--- src/rtl/perf_pkg.sv ---
// Shared definitions for the performance-counter access bridge:
// default geometry, FSM state type and control-register bit layout.
package perf_pkg;

  localparam int          P_NUM_CTR   = 10;
  localparam logic [31:0] P_CTR_BASE  = 32'h0000_0000;
  localparam logic [31:0] P_CTRL_ADDR = 32'h0000_000F;

  localparam int SNAP_BIT   = 0;
  localparam int FREEZE_BIT = 1;
  localparam int CNT_LSB    = 16;

  typedef enum logic {
    IDLE,
    RESP
  } state_t;

endpackage

--- src/rtl/perf_shadow_regs.sv ---
// Shadow copy of all counters, captured together so software
// sees one consistent set; indexed read port.
module perf_shadow_regs
  import perf_pkg::*;
#(
  parameter int NUM_CTR = P_NUM_CTR,
  parameter int IW      = 4
) (
  input  logic                  clk,
  input  logic                  reset,
  input  logic                  i_cap,
  input  logic [NUM_CTR*32-1:0] i_ctr,
  input  logic [IW-1:0]         i_idx,
  output logic [31:0]           o_data
);

  logic [31:0] r_shadow [NUM_CTR];

  // capture every counter slice on the same edge
  always_ff @(posedge clk) begin
    if (reset) begin
      for (int i = 0; i < NUM_CTR; i++)
        r_shadow[i] <= '0;
    end else if (i_cap) begin
      for (int i = 0; i < NUM_CTR; i++)
        r_shadow[i] <= i_ctr[32*i +: 32];
    end
  end

  // indexed read mux
  always_comb begin
    o_data = '0;
    for (int i = 0; i < NUM_CTR; i++)
      if (i_idx == IW'(i))
        o_data = r_shadow[i];
  end

endmodule

--- src/rtl/perf_counter_bridge.sv ---
// MEM-stage bridge: serves counter/control reads in one cycle,
// forwards everything else to L1D. Option: PERF_CLEAR_ON_SNAPSHOT_EN.
module perf_counter_bridge
  import perf_pkg::*;
#(
  parameter int          NUM_CTR   = P_NUM_CTR,
  parameter logic [31:0] CTR_BASE  = P_CTR_BASE,
  parameter logic [31:0] CTRL_ADDR = P_CTRL_ADDR
) (
  input  logic                  clk,
  input  logic                  reset,
  input  logic                  cpu_read,
  input  logic                  cpu_write,
  input  logic [31:0]           cpu_address,
  input  logic [31:0]           cpu_wdata,
  output logic [31:0]           cpu_rdata,
  output logic                  cpu_resp,
  output logic                  l1d_read,
  output logic                  l1d_write,
  output logic [31:0]           l1d_address,
  output logic [31:0]           l1d_wdata,
  input  logic [31:0]           l1d_rdata,
  input  logic                  l1d_resp,
  input  logic [NUM_CTR*32-1:0] ctr_in,
  output logic                  ctr_clear,
  output logic                  snap_valid
);

  localparam int IW = (NUM_CTR > 1) ? $clog2(NUM_CTR) : 1;

  state_t      r_state;
  logic        r_resp;
  logic [31:0] r_word;
  logic        r_freeze;
  logic [15:0] r_snap_cnt;
  logic        r_snap_valid;

  logic [31:0]   w_off;
  logic          w_hit_ctr;
  logic          w_hit_ctrl;
  logic          w_perf;
  logic          w_req;
  logic          w_cap;
  logic [IW-1:0] w_idx;
  logic [31:0]   w_live;
  logic [31:0]   w_shadow;
  logic [31:0]   w_ctrl;
  logic [31:0]   w_word;

  assign w_off      = cpu_address - CTR_BASE;
  assign w_hit_ctr  = w_off < 32'(NUM_CTR);
  assign w_hit_ctrl = cpu_address == CTRL_ADDR;
  assign w_perf     = w_hit_ctr | w_hit_ctrl;
  assign w_req      = cpu_read | cpu_write;
  assign w_idx      = w_off[IW-1:0];

  assign w_cap = (r_state == IDLE) & cpu_write
               & w_hit_ctrl & cpu_wdata[SNAP_BIT];

  perf_shadow_regs #(
    .NUM_CTR (NUM_CTR),
    .IW      (IW)
  ) u_shadow (
    .clk    (clk),
    .reset  (reset),
    .i_cap  (w_cap),
    .i_ctr  (ctr_in),
    .i_idx  (w_idx),
    .o_data (w_shadow)
  );

  // live counter selected by the request index
  always_comb begin
    w_live = '0;
    for (int i = 0; i < NUM_CTR; i++)
      if (w_idx == IW'(i))
        w_live = ctr_in[32*i +: 32];
  end

  assign w_ctrl = (32'(r_snap_cnt) << CNT_LSB)
                | (32'(r_freeze) << FREEZE_BIT);

  // response word: control status or frozen/live counter
  always_comb begin
    w_word = '0;
    unique case (1'b1)
      w_hit_ctrl: w_word = w_ctrl;
      w_hit_ctr:  w_word = r_freeze ? w_shadow : w_live;
      default:    w_word = '0;
    endcase
  end

  assign l1d_read    = w_perf ? 1'b0  : cpu_read;
  assign l1d_write   = w_perf ? 1'b0  : cpu_write;
  assign l1d_address = w_perf ? 32'h0 : cpu_address;
  assign l1d_wdata   = w_perf ? 32'h0 : cpu_wdata;

  assign cpu_resp  = (r_state == RESP) ? r_resp
                   : (w_perf ? 1'b0 : l1d_resp);
  assign cpu_rdata = (r_state == RESP) ? r_word
                   : (w_perf ? 32'h0 : l1d_rdata);

  assign snap_valid = r_snap_valid;

`ifdef PERF_CLEAR_ON_SNAPSHOT_EN
  logic r_clear;
  assign ctr_clear = r_clear;
`else
  assign ctr_clear = 1'b0;
`endif

  // access FSM with control register updates
  always_ff @(posedge clk) begin
    if (reset) begin
      r_state      <= IDLE;
      r_resp       <= 1'b0;
      r_word       <= '0;
      r_freeze     <= 1'b0;
      r_snap_cnt   <= '0;
      r_snap_valid <= 1'b0;
`ifdef PERF_CLEAR_ON_SNAPSHOT_EN
      r_clear      <= 1'b0;
`endif
    end else begin
      r_resp <= 1'b0;
`ifdef PERF_CLEAR_ON_SNAPSHOT_EN
      r_clear <= 1'b0;
`endif
      unique case (r_state)
        IDLE: begin
          if (w_req & w_perf) begin
            r_state <= RESP;
            r_resp  <= 1'b1;
            r_word  <= w_word;
            if (cpu_write & w_hit_ctrl) begin
              r_freeze <= cpu_wdata[FREEZE_BIT];
              if (cpu_wdata[SNAP_BIT]) begin
                r_snap_cnt   <= r_snap_cnt + 16'd1;
                r_snap_valid <= 1'b1;
`ifdef PERF_CLEAR_ON_SNAPSHOT_EN
                r_clear      <= 1'b1;
`endif
              end
            end
          end
        end
        RESP: r_state <= IDLE;
      endcase
    end
  end

endmodule

--- config.mk ---
export PLATFORM = asap7
export DESIGN_NAME = perf_counter_bridge
export DESIGN_NICKNAME = d
export VERILOG_FILES = /design/src/rtl/perf_pkg.sv /design/src/rtl/perf_shadow_regs.sv /design/src/rtl/perf_counter_bridge.sv
export SDC_FILE = /design/constraint.sdc
export NUM_CORES = 1
export LEC_CHECK = 0
export BUFFER_PORTS_ARGS = -buffer_cell BUFx2_ASAP7_75t_R
export CORE_MARGIN = 1.5
export CORE_UTILIZATION = 59
export CORNER = WC
export DETAILED_ROUTE_END_ITERATION = 7
export PLACE_DENSITY = 0.95
export SYNTH_ARGS = -nofsm -noshare
export SYNTH_HDL_FRONTEND = slang
export SYNTH_SLANG_ARGS = --single-unit
--- constraint.sdc ---
# times in ps, capacitances in fF
create_clock -name clk -period 1570 [get_ports clk]
set_input_delay 471 -clock clk [delete_from_list [all_inputs] [get_ports clk]]
set_output_delay 471 -clock clk [all_outputs]
set_load 2 [all_outputs]
# After elaboration in Yosys (flattened, before gate mapping)
# Memories as Yosys holds them, arrays and structs flattened.
# Cells that the tools add are included.
# W data, S select, Z words.
# word_totals
register_bits,52
mem_bits_rw,320
in_bits,421
out_inout_bits,101
wordCells,90
mem_count,1
# memory_table
memory,words,word_bits,read_ports,rd_ports_with_merged_regs,wr,line,text
u_shadow.r_shadow,10,32,10,0,10,perf_shadow_regs.sv:17,logic [31:0] r_shadow [NUM_CTR];
# classes
n_addsub,1
n_lt_le_gt_ge,1
n_eq_ne,10
mux,47
bitwise_logic,19
n_reduce_logical,5
# op_table
op,count
$mux W32,35
$pmux W32 S2,1
$eq A32 B4 Y1 const B,1
$lt A32 B4 Y1 const B,1
$or A32 B2 Y32,1
$add A16 B1 Y16 const B,1
$eq A4 B3 Y1 const B,4
$or A1 B1 Y1,12
$mux W1,10
$eq A4 B2 Y1 const B,2
$eq A4 B4 Y1 const B,2
$and A1 B1 Y1,5
$eq A4 B1 Y1 const B,1
$logic_not A4 Y1,1
$reduce_and A4 Y1,1
$reduce_and A3 Y1,1
$pmux W1 S2,1
$reduce_and A2 Y1,1
$reduce_or A2 Y1,1
$not A1 Y1,1

# Logic depth before layout (Yosys ltp)
# Gate-level depths: netlist (run 1).
# logic_depth
depth_word,13
depth_mapped,10
ltp_nobuf,7

# Cells and area by module
# Synthesis (run 1) repeated with hierarchy kept, for this count alone.
# unflattened
cells_unflattened,2603
hier_area_um2,323.399
# modules_own_cells
module,n_inst,cells_per_inst,area_each_um2,seq_area_each_um2
perf_shadow_regs,1,1861,239.010,93.312
perf_counter_bridge,1,742,84.389,14.872

# Least setup slack after synthesis (run 1)
# No wires, ideal clock.
# synth_timing
path_type,input port to output port
start,in cpu_address[4]
end,out cpu_rdata[22]
arrival_ps,862.1
required_time_ps,1099.0
setup_slack_ps,236.9
stages,8
path_buffers,2
cell_sequence,OR4x1 > OR2x2 > OR5x1 > BUFx3 > AND2x2 > BUFx2 > AND3x1 > AO21x1
# synth_via
elab_chain_cells,4
elab_cells_between_ends,5
cone_classes,1 x order compare; 1 x eq/ne; 2 x mux; 1 x bitwise
# synth_rtl
element,line,text
from (decl),perf_counter_bridge.sv:14,"input logic [31:0] cpu_address,"
$lt A32 B4 Y1 or $eq A32 B4 Y1 (tied branches),"perf_counter_bridge.sv:51, perf_counter_bridge.sv:52",
$or A1 B1 Y1 *,perf_counter_bridge.sv:53,assign w_perf = w_hit_ctr | w_hit_ctrl;
$mux W32 *,perf_counter_bridge.sv:101,: (w_perf ? 32'h0 : l1d_rdata);
$mux W32 *,perf_counter_bridge.sv:100,assign cpu_rdata = (r_state == RESP) ? r_word
to (decl),perf_counter_bridge.sv:16,"output logic [31:0] cpu_rdata,"
# Mark *: on every way between the ends. The rest lies on a longest branch, timed or not.

# Worst setup path in the final report (run 1)
# layout_timing
start,in cpu_address[2]
end,out cpu_rdata[6]
# The elaborated chain is that of the path after synthesis.

==> impl_metrics.toml, run 1 <==
[worst_setup_path]
path_delay_family = "simple AND/OR/NAND/NOR gates"
critical_path_class = "in -> out"
worstSetupStartpointType = "primary input"
r2r_start = "r_state"
cp_max_fo = 37
path_cells = "BUFx3, AND4x1, INVx1, OR5x1, AND2x2, AND3x1, AO21x1, BUFx2"
reg2reg_depth = 6
crit_buf_inv = 3
reg2reg_to = "u_shadow.r_shadow[0][10]"
worstPathArrival_ps = 964
critical_path.startpoint = "cpu_address[2]"
slowest_stage = "AND4x1"
max_stage_delay_ps = 91
endpoint_kind = "primary output"
cp.required_ps = 1099
r2r_setup_slack_ps = 826

[layout]
post-route-cell-area_um2 = 311
layout_commonest_cell = "BUFx2"
stdcell_count = 2618
final_util_pct = 67.8
drive_gt1_share_pct = 32.2
diodes = 0
nets = 2867
area_growth_pct = 13.7
layout_common_cells = "BUFx2 (536), DFFHQNx1 (369), INVx1 (359)"

[worst_hold_path]
holdPathStages = 2
hold_path_startpoint = "snap_valid"
min_to = "snap_valid"
holdCritPathClass = "reg -> reg"

[route]
routed_via_density = 9.23
drtIter0Drc = 812
vias = 24161
routedWlPerCell_um = 3.41
drt-total-wl_mm = 8.93
drcViolationCount = 0
antenna_left = 0
dr.pass1.iters = 4

[timing]
fin_ws_ps = 135
report.final.slew_viol_count = 0
setup_violations = 0
slew-limit-headroom_pct = 4.11
tightest_slew_ps = 307
skew_ps = 12.2
finalHoldViolations = 0
fmax_mhz = 697
final_min_period_over_clock_period_pct = 91.4
rsz0062_at_grt = "no"
fin_tns_setup_ps = 0
fin_crit_ps = 1435

[logic_synthesis]
synth_top_cell_by_area = "DFFHQNx1"
syn_nets = 2526
synth_cells = 2105
ys.warnings.count = 2
synth.yosys.seq_area_share_pct = 39.6
synth_compound_area_share_pct = 39.2
yosysTopAreaCellShare_pct = 39.6
synth_xor_area_share_pct = 0.469
ys_types = 36
synthesis.area_um2 = 273
synth_ff_type = "DFFHQNx1"
synth.area.top_cells = "DFFHQNx1 (40%), AO22x1 (15%), INVx1 (5.8%)"
synth_comb_area_leader = "compound AO/OA/AOI/OAI gates"
synth-simple-area-share_pct = 8.65
yosys.area_share.adder_pct = 0
syn_area_per_cell_um2 = 0.130
synth-seq-cells = 371
async_reset_ff_share_pct = 0

[die]
core_area_um2 = 458
die_h_um = 24.5
io_pins = 522
dieArea_um2 = 602
start_util_pct = 59.6
row_count = 79
die_w_um = 24.5

[flow_run]
maxCapViolations = 0

[global_routing]
grt_pass1_vias = 21489
track_usage_pct = 16.6
grt_remaining_overflow = 0
grt_pass1_wl_mm = 12.8
grt_max_degree = 165

[clock_tree]
cts_tree = "built"
htree_levels = 1
cts_sinks = 371
cts_setup_buffers = 0
cts_inserted_buffers = 21
cts_hold_buf = 0
cts.path.max_buffers = 3
clk_latency_ps = 131
cts_resized = 0
cts_root_buf = "BUFx8"
clk_pin_slew_ps = 28

[power_and_ir_drop]
p_leak_nw = 3780
peakVddDrop_v = 0.00145
powerDensity_nw_per_um2 = 1400

[placed_design]
post-place-ws_ps = 144
dp.cells = 2579
dpl_cell_area_um2 = 301
place.gp.congestion = 0.711
dpl.hpwl_mm = 6.47
port_buffers = 520

[outcome]
status = "finished clean"
==> synth_stat cells (2+ instances only) <==
master,count
AND2x2,22
AND3x1,93
AND4x1,14
AO21x1,105
AO221x1,62
AO22x1,320
AO32x1,132
AOI211x1,2
AOI21x1,24
AOI22x1,34
BUFx2,217
BUFx3,12
DFFHQNx1,371
INVx1,362
NAND2x1,16
NOR2x1,21
NOR3x1,2
OA211x2,66
OA21x2,56
OA222x2,7
OA22x2,28
OAI21x1,38
OR2x2,12
OR3x1,23
OR4x1,49
XOR2x2,7
==> metal layers <==
layer  routed length (um)  global-route usage, %  part of all wire (%)
M7                      0                      0                     0
M6                      0                      0                     0
M5                    695                   7.26                   7.8
M4                   1370                   5.71                    15
M3                   4210                   33.3                    47
M2                   2660                   35.1                    30
==> final cells by class <==
class                   count  area, um2
fillers                  2036        147
multi-input cells        1140        132
flip-flops and latches    371        108
repair buffers            549       41.1
inverters                 362       15.9
clock buffers              27       7.68
well taps                 158       4.61
clock inverters            10       1.24
tie cells                   1     0.0437
==> sequential cells by signal, indices dropped and copies added (netlist names) <==
register / flops
u_shadow.r_shadow: 320
r_word: 32
r_snap_cnt: 16
r_freeze: 1
r_state: 1
snap_valid: 1
==> metrics by stage <==
stage | hold WS (ps) | total power [mW]
final | 98.2 | 0.435
after global routing | 99.3 | 0.441
after CTS | 98.4 | 0.433
after detailed placement | 96.9 | 0.277
after global placement | 97.0 | 0.276
after floorplan | 94.9 | 0.254
==> power by group <==
group	total (mW)	leakage (nW)	switching [mW]	internal [mW]
sequential	0.221	928	0.000000000108	0.220
clock	0.165	184	0.0803	0.0844
combinational	0.0489	2660	0.0244	0.0219
total	0.435	3780	0.105	0.327
==> cell families (layout without fill, tap and decap cells) <==
kind of cell | count (synthesis) | in the layout
AO/OA/AOI/OAI | 876 | 876
buffers and inverters | 593 | 948
flip-flops | 371 | 371
AND/OR/NAND/NOR | 256 | 256
XOR/XNOR | 8 | 8
other | 1 | 1
==> worst min-delay path, cell delays in order (launching register included) <==
cell and delay (ps):
DFFHQNx1 73, INVx1 15, AO21x1 31
==> worst max path at each step <==
stage,slack [ps],cells after the start,to
2_1_floorplan,237,8,cpu_rdata[22]
3_3_place_gp,160,8,cpu_rdata[15]
4_1_cts,143,8,cpu_rdata[14]
5_1_grt,121,8,cpu_rdata[8]
6_report,135,8,cpu_rdata[6]
3_5_place_dp,144,8,cpu_rdata[14]
Power figures use the tool's default switching activity.
==> run 2: changes to the inputs <==
Settings changed: BUFFER_PORTS_ARGS -buffer_cell BUFx2_ASAP7_75t_R to default, CORE_MARGIN 1.5 to 3, CORE_UTILIZATION 59 to 65, DONT_BUFFER_PORTS from default to 1, PLACE_DENSITY 0.95 to 0.94.
==> run 2 against run 1 <==
Compared with the run above: the flow now finishes with violations (max-slew violations); clock power increased by 19%; maximum frequency increased by 8.1%; global-route usage decreased by 2.2 points; via count decreased by 10%; sequential power about the same; critical path type unchanged.
==> impl_metrics.toml, run 2 (same netlist as run 1, synthesis figures left out) <==
[clock_tree]
cts_setup_buffers = 0
cts_tree = "built"
cts_inserted_buffers = 45
cts_resized = 0
cts_hold_buf = 0
cts_root_buf = "BUFx4"
cts_sinks = 371
clk_latency_ps = 155
cts.path.max_buffers = 3
clk_pin_slew_ps = 23
htree_levels = 2

[worst_hold_path]
holdPathStages = 2
hold_path_startpoint = "u_shadow.r_shadow[0][76]"
min_to = "u_shadow.r_shadow[0][76]"
holdCritPathClass = "reg -> reg"

[die]
die_h_um = 26.5
die_w_um = 26.5
start_util_pct = 66.0
core_area_um2 = 414
dieArea_um2 = 703
io_pins = 522
row_count = 75

[layout]
area_growth_pct = 0.635
drive_gt1_share_pct = 15.6
seq_area_um2 = 108
nets = 2365
largest_reg_flops = 320
layout_commonest_cell = "DFFHQNx1"
n_fill_cell = 1803
layout_common_cells = "DFFHQNx1 (369), INVx1 (359), AO22x1 (320)"
largest_register = "u_shadow.r_shadow"
top_regs = "u_shadow.r_shadow: 320 flops, r_word: 32 flops, r_snap_cnt: 16 flops"
multi_input_area_um2 = 132
diodes = 0

[timing]
fin_crit_ps = 1328
report.final.slew_viol_count = 22
holdWs_ps = 98.2
tightest_slew_ps = 323
setup_violations = 0
rsz0062_at_grt = "no"
slew-limit-headroom_pct = -1.02
finalHoldViolations = 0
skew_ps = 13.6
final_min_period_over_clock_period_pct = 84.6
fmax_mhz = 753
fin_tns_setup_ps = 0

[worst_setup_path]
worstPathArrival_ps = 857
cp.required_ps = 1099
slowest_stage = "AND2x2"
cp_max_fo = 33
worstSetupStartpointType = "primary input"
reg2reg_depth = 5
reg2reg_to = "u_shadow.r_shadow[0][92]"
max_stage_delay_ps = 87
endpoint_kind = "primary output"
r2r_setup_slack_ps = 859
r2r_start = "r_state"
path_cells = "OR4x1, OR2x2, OR5x1, AND2x2, AND3x1, AO21x1"
critical_path_class = "in -> out"

[power_and_ir_drop]
powerDensity_nw_per_um2 = 1610
peakVddDrop_v = 0.00109
p_int_mw = 0.345
switchingPower_mw = 0.0947
clkPwrFrac_pct = 44.4
swShare_pct = 21.4
totalPowerFinal_mw = 0.443
pwr-share-comb_pct = 5.7
p_leak_nw = 3280
seq_power_share_pct = 50.0

[global_routing]
track_usage_pct = 14.4
grt.m3_usage_pct = 26.0
grt_max_degree = 157
grt-busiest-layer = "M3"
use_m2_pct = 25.0
grt_pass1_vias = 19124
m4_usage_pct = 10.3
grt_remaining_overflow = 0
grt_pass1_wl_mm = 12.4

[route]
drt-total-wl_mm = 9.06
antenna_left = 0
drcViolationCount = 0
dr.pass1.iters = 5
routed_via_density = 10.2
routedWlPerCell_um = 4.26
drtIter0Drc = 932
vias = 21700

[placed_design]
port_buffers = 0
place.gp.congestion = 0.623
dpl.hpwl_mm = 6.73

[outcome]
violations = "max-slew violations"
status = "finished with violations"

[flow_run]
maxCapViolations = 0
[run 2: worst max-delay path, delay by kind of cell]
| family | cells | cell delay [ps] |
|---|---|---|
| and+or+nand+nor | 5 | 326 |
| AOI/OAI and AO/OA | 1 | 45 |
[run 2: worst max path at each step]
stage,startpoint,end,slack (ps),cells after the start
floorplan,cpu_address[4],cpu_rdata[22],237,8
global placement,cpu_address[12],cpu_rdata[12],258,6
detailed placement,cpu_address[4],cpu_rdata[7],251,6
CTS,cpu_address[12],cpu_rdata[7],250,6
global route,cpu_address[4],cpu_rdata[12],233,6
finish,cpu_address[12],cpu_rdata[7],242,6
[run 2: layout make-up]
cell class | count | area share, %
clock buffers | 77 | 4.45
well taps | 150 | 1.59
flip-flops and latches | 371 | 39.3
repair buffers | 23 | 0.758
tie cells | 1 | 0.0159
clock inverters | 1 | 0.0265
multi-input cells | 1140 | 48.1
inverters | 362 | 5.77
[run 2: metal layers]
layer / part of all wire, % / routed length (um)
M7: 0 / 0
M6: 0.65 / 59
M5: 12 / 1100
M4: 20 / 1860
M3: 42 / 3830
M2: 25 / 2230
[run 2: through the flow]
step | std cells | utilization (%) | setup WS [ps] | cell area, um2
floorplan | 2105 | - | 237 | 273
global placement | 2047 | 63.4 | 258 | 263
detailed placement | 2047 | 63.4 | 251 | 263
CTS | 2125 | 66.4 | 250 | 275
global route | 2125 | 66.4 | 233 | 275
finish | 2125 | 66.4 | 242 | 275
[run 2: power groups by stage]
stage                     combinational (mW)  sequential [mW]  clock, mW
after floorplan                       0.0250            0.229          0
after global placement                0.0246            0.229          0
after detailed placement              0.0248            0.229          0
after CTS                             0.0248            0.221      0.195
after global routing                  0.0256            0.221      0.202
final                                 0.0251            0.221      0.197
==> run 3: changes to the inputs <==
Settings changed: ABC_AREA from default to 1, CORE_UTILIZATION 65 to 64, PLACE_DENSITY 0.94 to 0.92.
Clock period 1570 ps to 1275 ps, I/O delays scaled along.
==> run 3 against run 2 <==
Compared with the run above: the run now ends clean; non-clock buffer count rose by 25; power is 21% higher; clock skew increased by 2.2 ps.
==> impl_metrics.toml, run 3 <==
[logic_synthesis]
synth_xor_area_share_pct = 0.569
synth_comb_area_leader = "compound AO/OA/AOI/OAI gates"
synth_common_cells = "INVx1 (725), NAND2x1 (443), OAI21x1 (384)"
synthesis.area_um2 = 338
yosys.area_share.adder_pct = 0
synth.most_common_cell = "INVx1"
synth-simple-area-share_pct = 22.8
async_reset_ff_share_pct = 0
synth_ff_type = "DFFHQNx1"
synth_compound_area_share_pct = 29.6
synth_cells = 3057
syn_area_per_cell_um2 = 0.111
ys.warnings.count = 2
syn_nets = 3478
synth.area.top_cells = "DFFHQNx1 (32%), OAI21x1 (13%), NAND2x1 (11%)"
yosysTopAreaCellShare_pct = 32.0
synth_top_cell_by_area = "DFFHQNx1"
ys_types = 28
synth.yosys.seq_area_share_pct = 32.0
synth-seq-cells = 371

[timing]
slew-limit-headroom_pct = 17.2
setup_violations = 0
fin_tns_setup_ps = 0
fin_crit_ps = 1145
tightest_slew_ps = 265
final_min_period_over_clock_period_pct = 89.8
skew_ps = 15.7
report.final.slew_viol_count = 0
finalHoldViolations = 0
rsz0062_at_grt = "no"
fmax_mhz = 873

[placed_design]
port_buffers = 0
place.gp.congestion = 0.606
dpl.hpwl_mm = 7.35

[flow_run]
maxCapViolations = 0

[die]
io_pins = 522
die_w_um = 29.0
die_h_um = 29.0
row_count = 84
dieArea_um2 = 840
core_area_um2 = 521
start_util_pct = 65.0

[global_routing]
grt_pass1_vias = 22332
grt_remaining_overflow = 0
grt_max_degree = 72
grt_pass1_wl_mm = 13.5
track_usage_pct = 13.0

[layout]
drive_gt1_share_pct = 8.89
layout_common_cells = "INVx1 (718), NAND2x1 (442), OAI21x1 (384)"
largest_register = "u_shadow.r_shadow"
nets = 3330
area_growth_pct = 0.129
layout_commonest_cell = "INVx1"
top_regs = "u_shadow.r_shadow: 320 flops, r_word: 32 flops, r_snap_cnt: 16 flops"
largest_reg_flops = 320
diodes = 0

[worst_setup_path]
r2r_start = "r_state"
cp_common_cell = "AND3x1"
cp_max_fo = 71
slowest_stage = "BUFx3"
reg2reg_depth = 7
endpoint_kind = "primary output"
worstSetupStartpointType = "primary input"
worstPathArrival_ps = 763
path_cells = "AND2x2, AND3x1, NAND3x1, AO21x2, BUFx3, AND3x1, AO21x1"
max_stage_delay_ps = 107
r2r_setup_slack_ps = 523
reg2reg_to = "u_shadow.r_shadow[0][138]"
crit_buf_inv = 1
path_delay_family = "simple AND/OR/NAND/NOR gates"
cp.required_ps = 893
critical_path_class = "in -> out"

[clock_tree]
htree_levels = 1
cts_hold_buf = 0
cts_inserted_buffers = 22
clk_pin_slew_ps = 24
cts_setup_buffers = 0
clk_latency_ps = 138
cts.path.max_buffers = 3
cts_resized = 0
cts_tree = "built"
cts_sinks = 371
cts_root_buf = "BUFx8"

[route]
drtIter0Drc = 490
dr.pass1.iters = 5
drt-total-wl_mm = 9.50
drcViolationCount = 0
antenna_left = 0
vias = 24735
routedWlPerCell_um = 3.07
routed_via_density = 8.00

[outcome]
status = "finished clean"

[worst_hold_path]
holdCritPathClass = "reg -> reg"
hold_path_startpoint = "r_snap_cnt[5]"
min_to = "r_snap_cnt[5]"
holdPathStages = 2

[power_and_ir_drop]
powerDensity_nw_per_um2 = 1590
p_leak_nw = 4480
peakVddDrop_v = 0.00113
totalPowerFinal_mw = 0.538
==> run 3: cell count changes in the layout (fill, tap and decap cells not counted), sizes merged, moves of 32 or more <==
cell and delta:
AOI22 +36, AND3 +32, AOI21 +76, OAI21 +346, OR3 +46, NOR2 +146, OR4 -45, AO22 -303
INV +368, OA211 -66, NAND2 +429, AO221 -45, OA21 +40, AO32 -132
==> run 3: where the power goes <==
group	leakage, nW	internal [mW]	switching [mW]	total, mW
registers	928	0.272	0.0000000000704	0.272
logic	3360	0.0154	0.0324	0.0511
clock network	199	0.115	0.0986	0.214
total	4480	0.402	0.131	0.538
==> run 3: cells by family (layout without fill, tap and decap cells) <==
family,after synthesis,in the layout
xor+xnor,12,12
compound gates,856,856
flops,371,371
buf+inv,945,812
simple gates,872,872
other cells,1,1
==> run 3: tightest hold or removal path, delay by kind of cell (launching register included) <==
family,cells,cell delay (ps)
flops,1,77
compound gates,2,41
==> run 3: how the worst max path moves through the flow <==
stage	startpoint	end	cells past startpoint
2_1_floorplan	cpu_address[3]	cpu_rdata[0]	8
3_3_place_gp	cpu_address[1]	cpu_rdata[5]	7
3_5_place_dp	cpu_address[1]	cpu_rdata[3]	7
4_1_cts	cpu_address[1]	cpu_rdata[3]	7
5_1_grt	cpu_address[1]	cpu_rdata[9]	7
6_report	cpu_address[1]	cpu_rdata[3]	7
==> run 3: layout make-up <==
class | count | area, um2
clock buffers | 31 | 8.69
clock inverters | 8 | 1.11
fillers | 2480 | 182
inverters | 725 | 31.8
multi-input cells | 1740 | 180
flip-flops and latches | 371 | 108
well taps | 168 | 4.90
tie cells | 1 | 0.0437
repair buffers | 48 | 4.43
==> run 3: metrics by stage <==
stage	std cells	hold slack (ps)	util, %	instance area [um2]	setup WS [ps]
2_1_floorplan	3057	94.5	-	338	207
3_3_place_gp	3053	95.7	63.2	329	149
3_5_place_dp	3053	96.2	63.2	329	138
4_1_cts	3092	96.5	65.1	339	137
5_1_grt	3092	100	65.1	339	123
6_report	3092	96.8	65.1	339	130
==> run 3: routing by layer <==
| layer | global-route usage (%) | up-vias | routed length [um] |
|---|---|---|---|
| M4 | 8.88 | 372 | 2020 |
| M3 | 22.4 | 2315 | 3800 |
| M2 | 27.0 | 12828 | 2910 |
| M1 | - | 9204 | - |
| M6 | 0 | 2 | 10 |
| M5 | 6.07 | 14 | 772 |
| M7 | 0 | - | 1 |
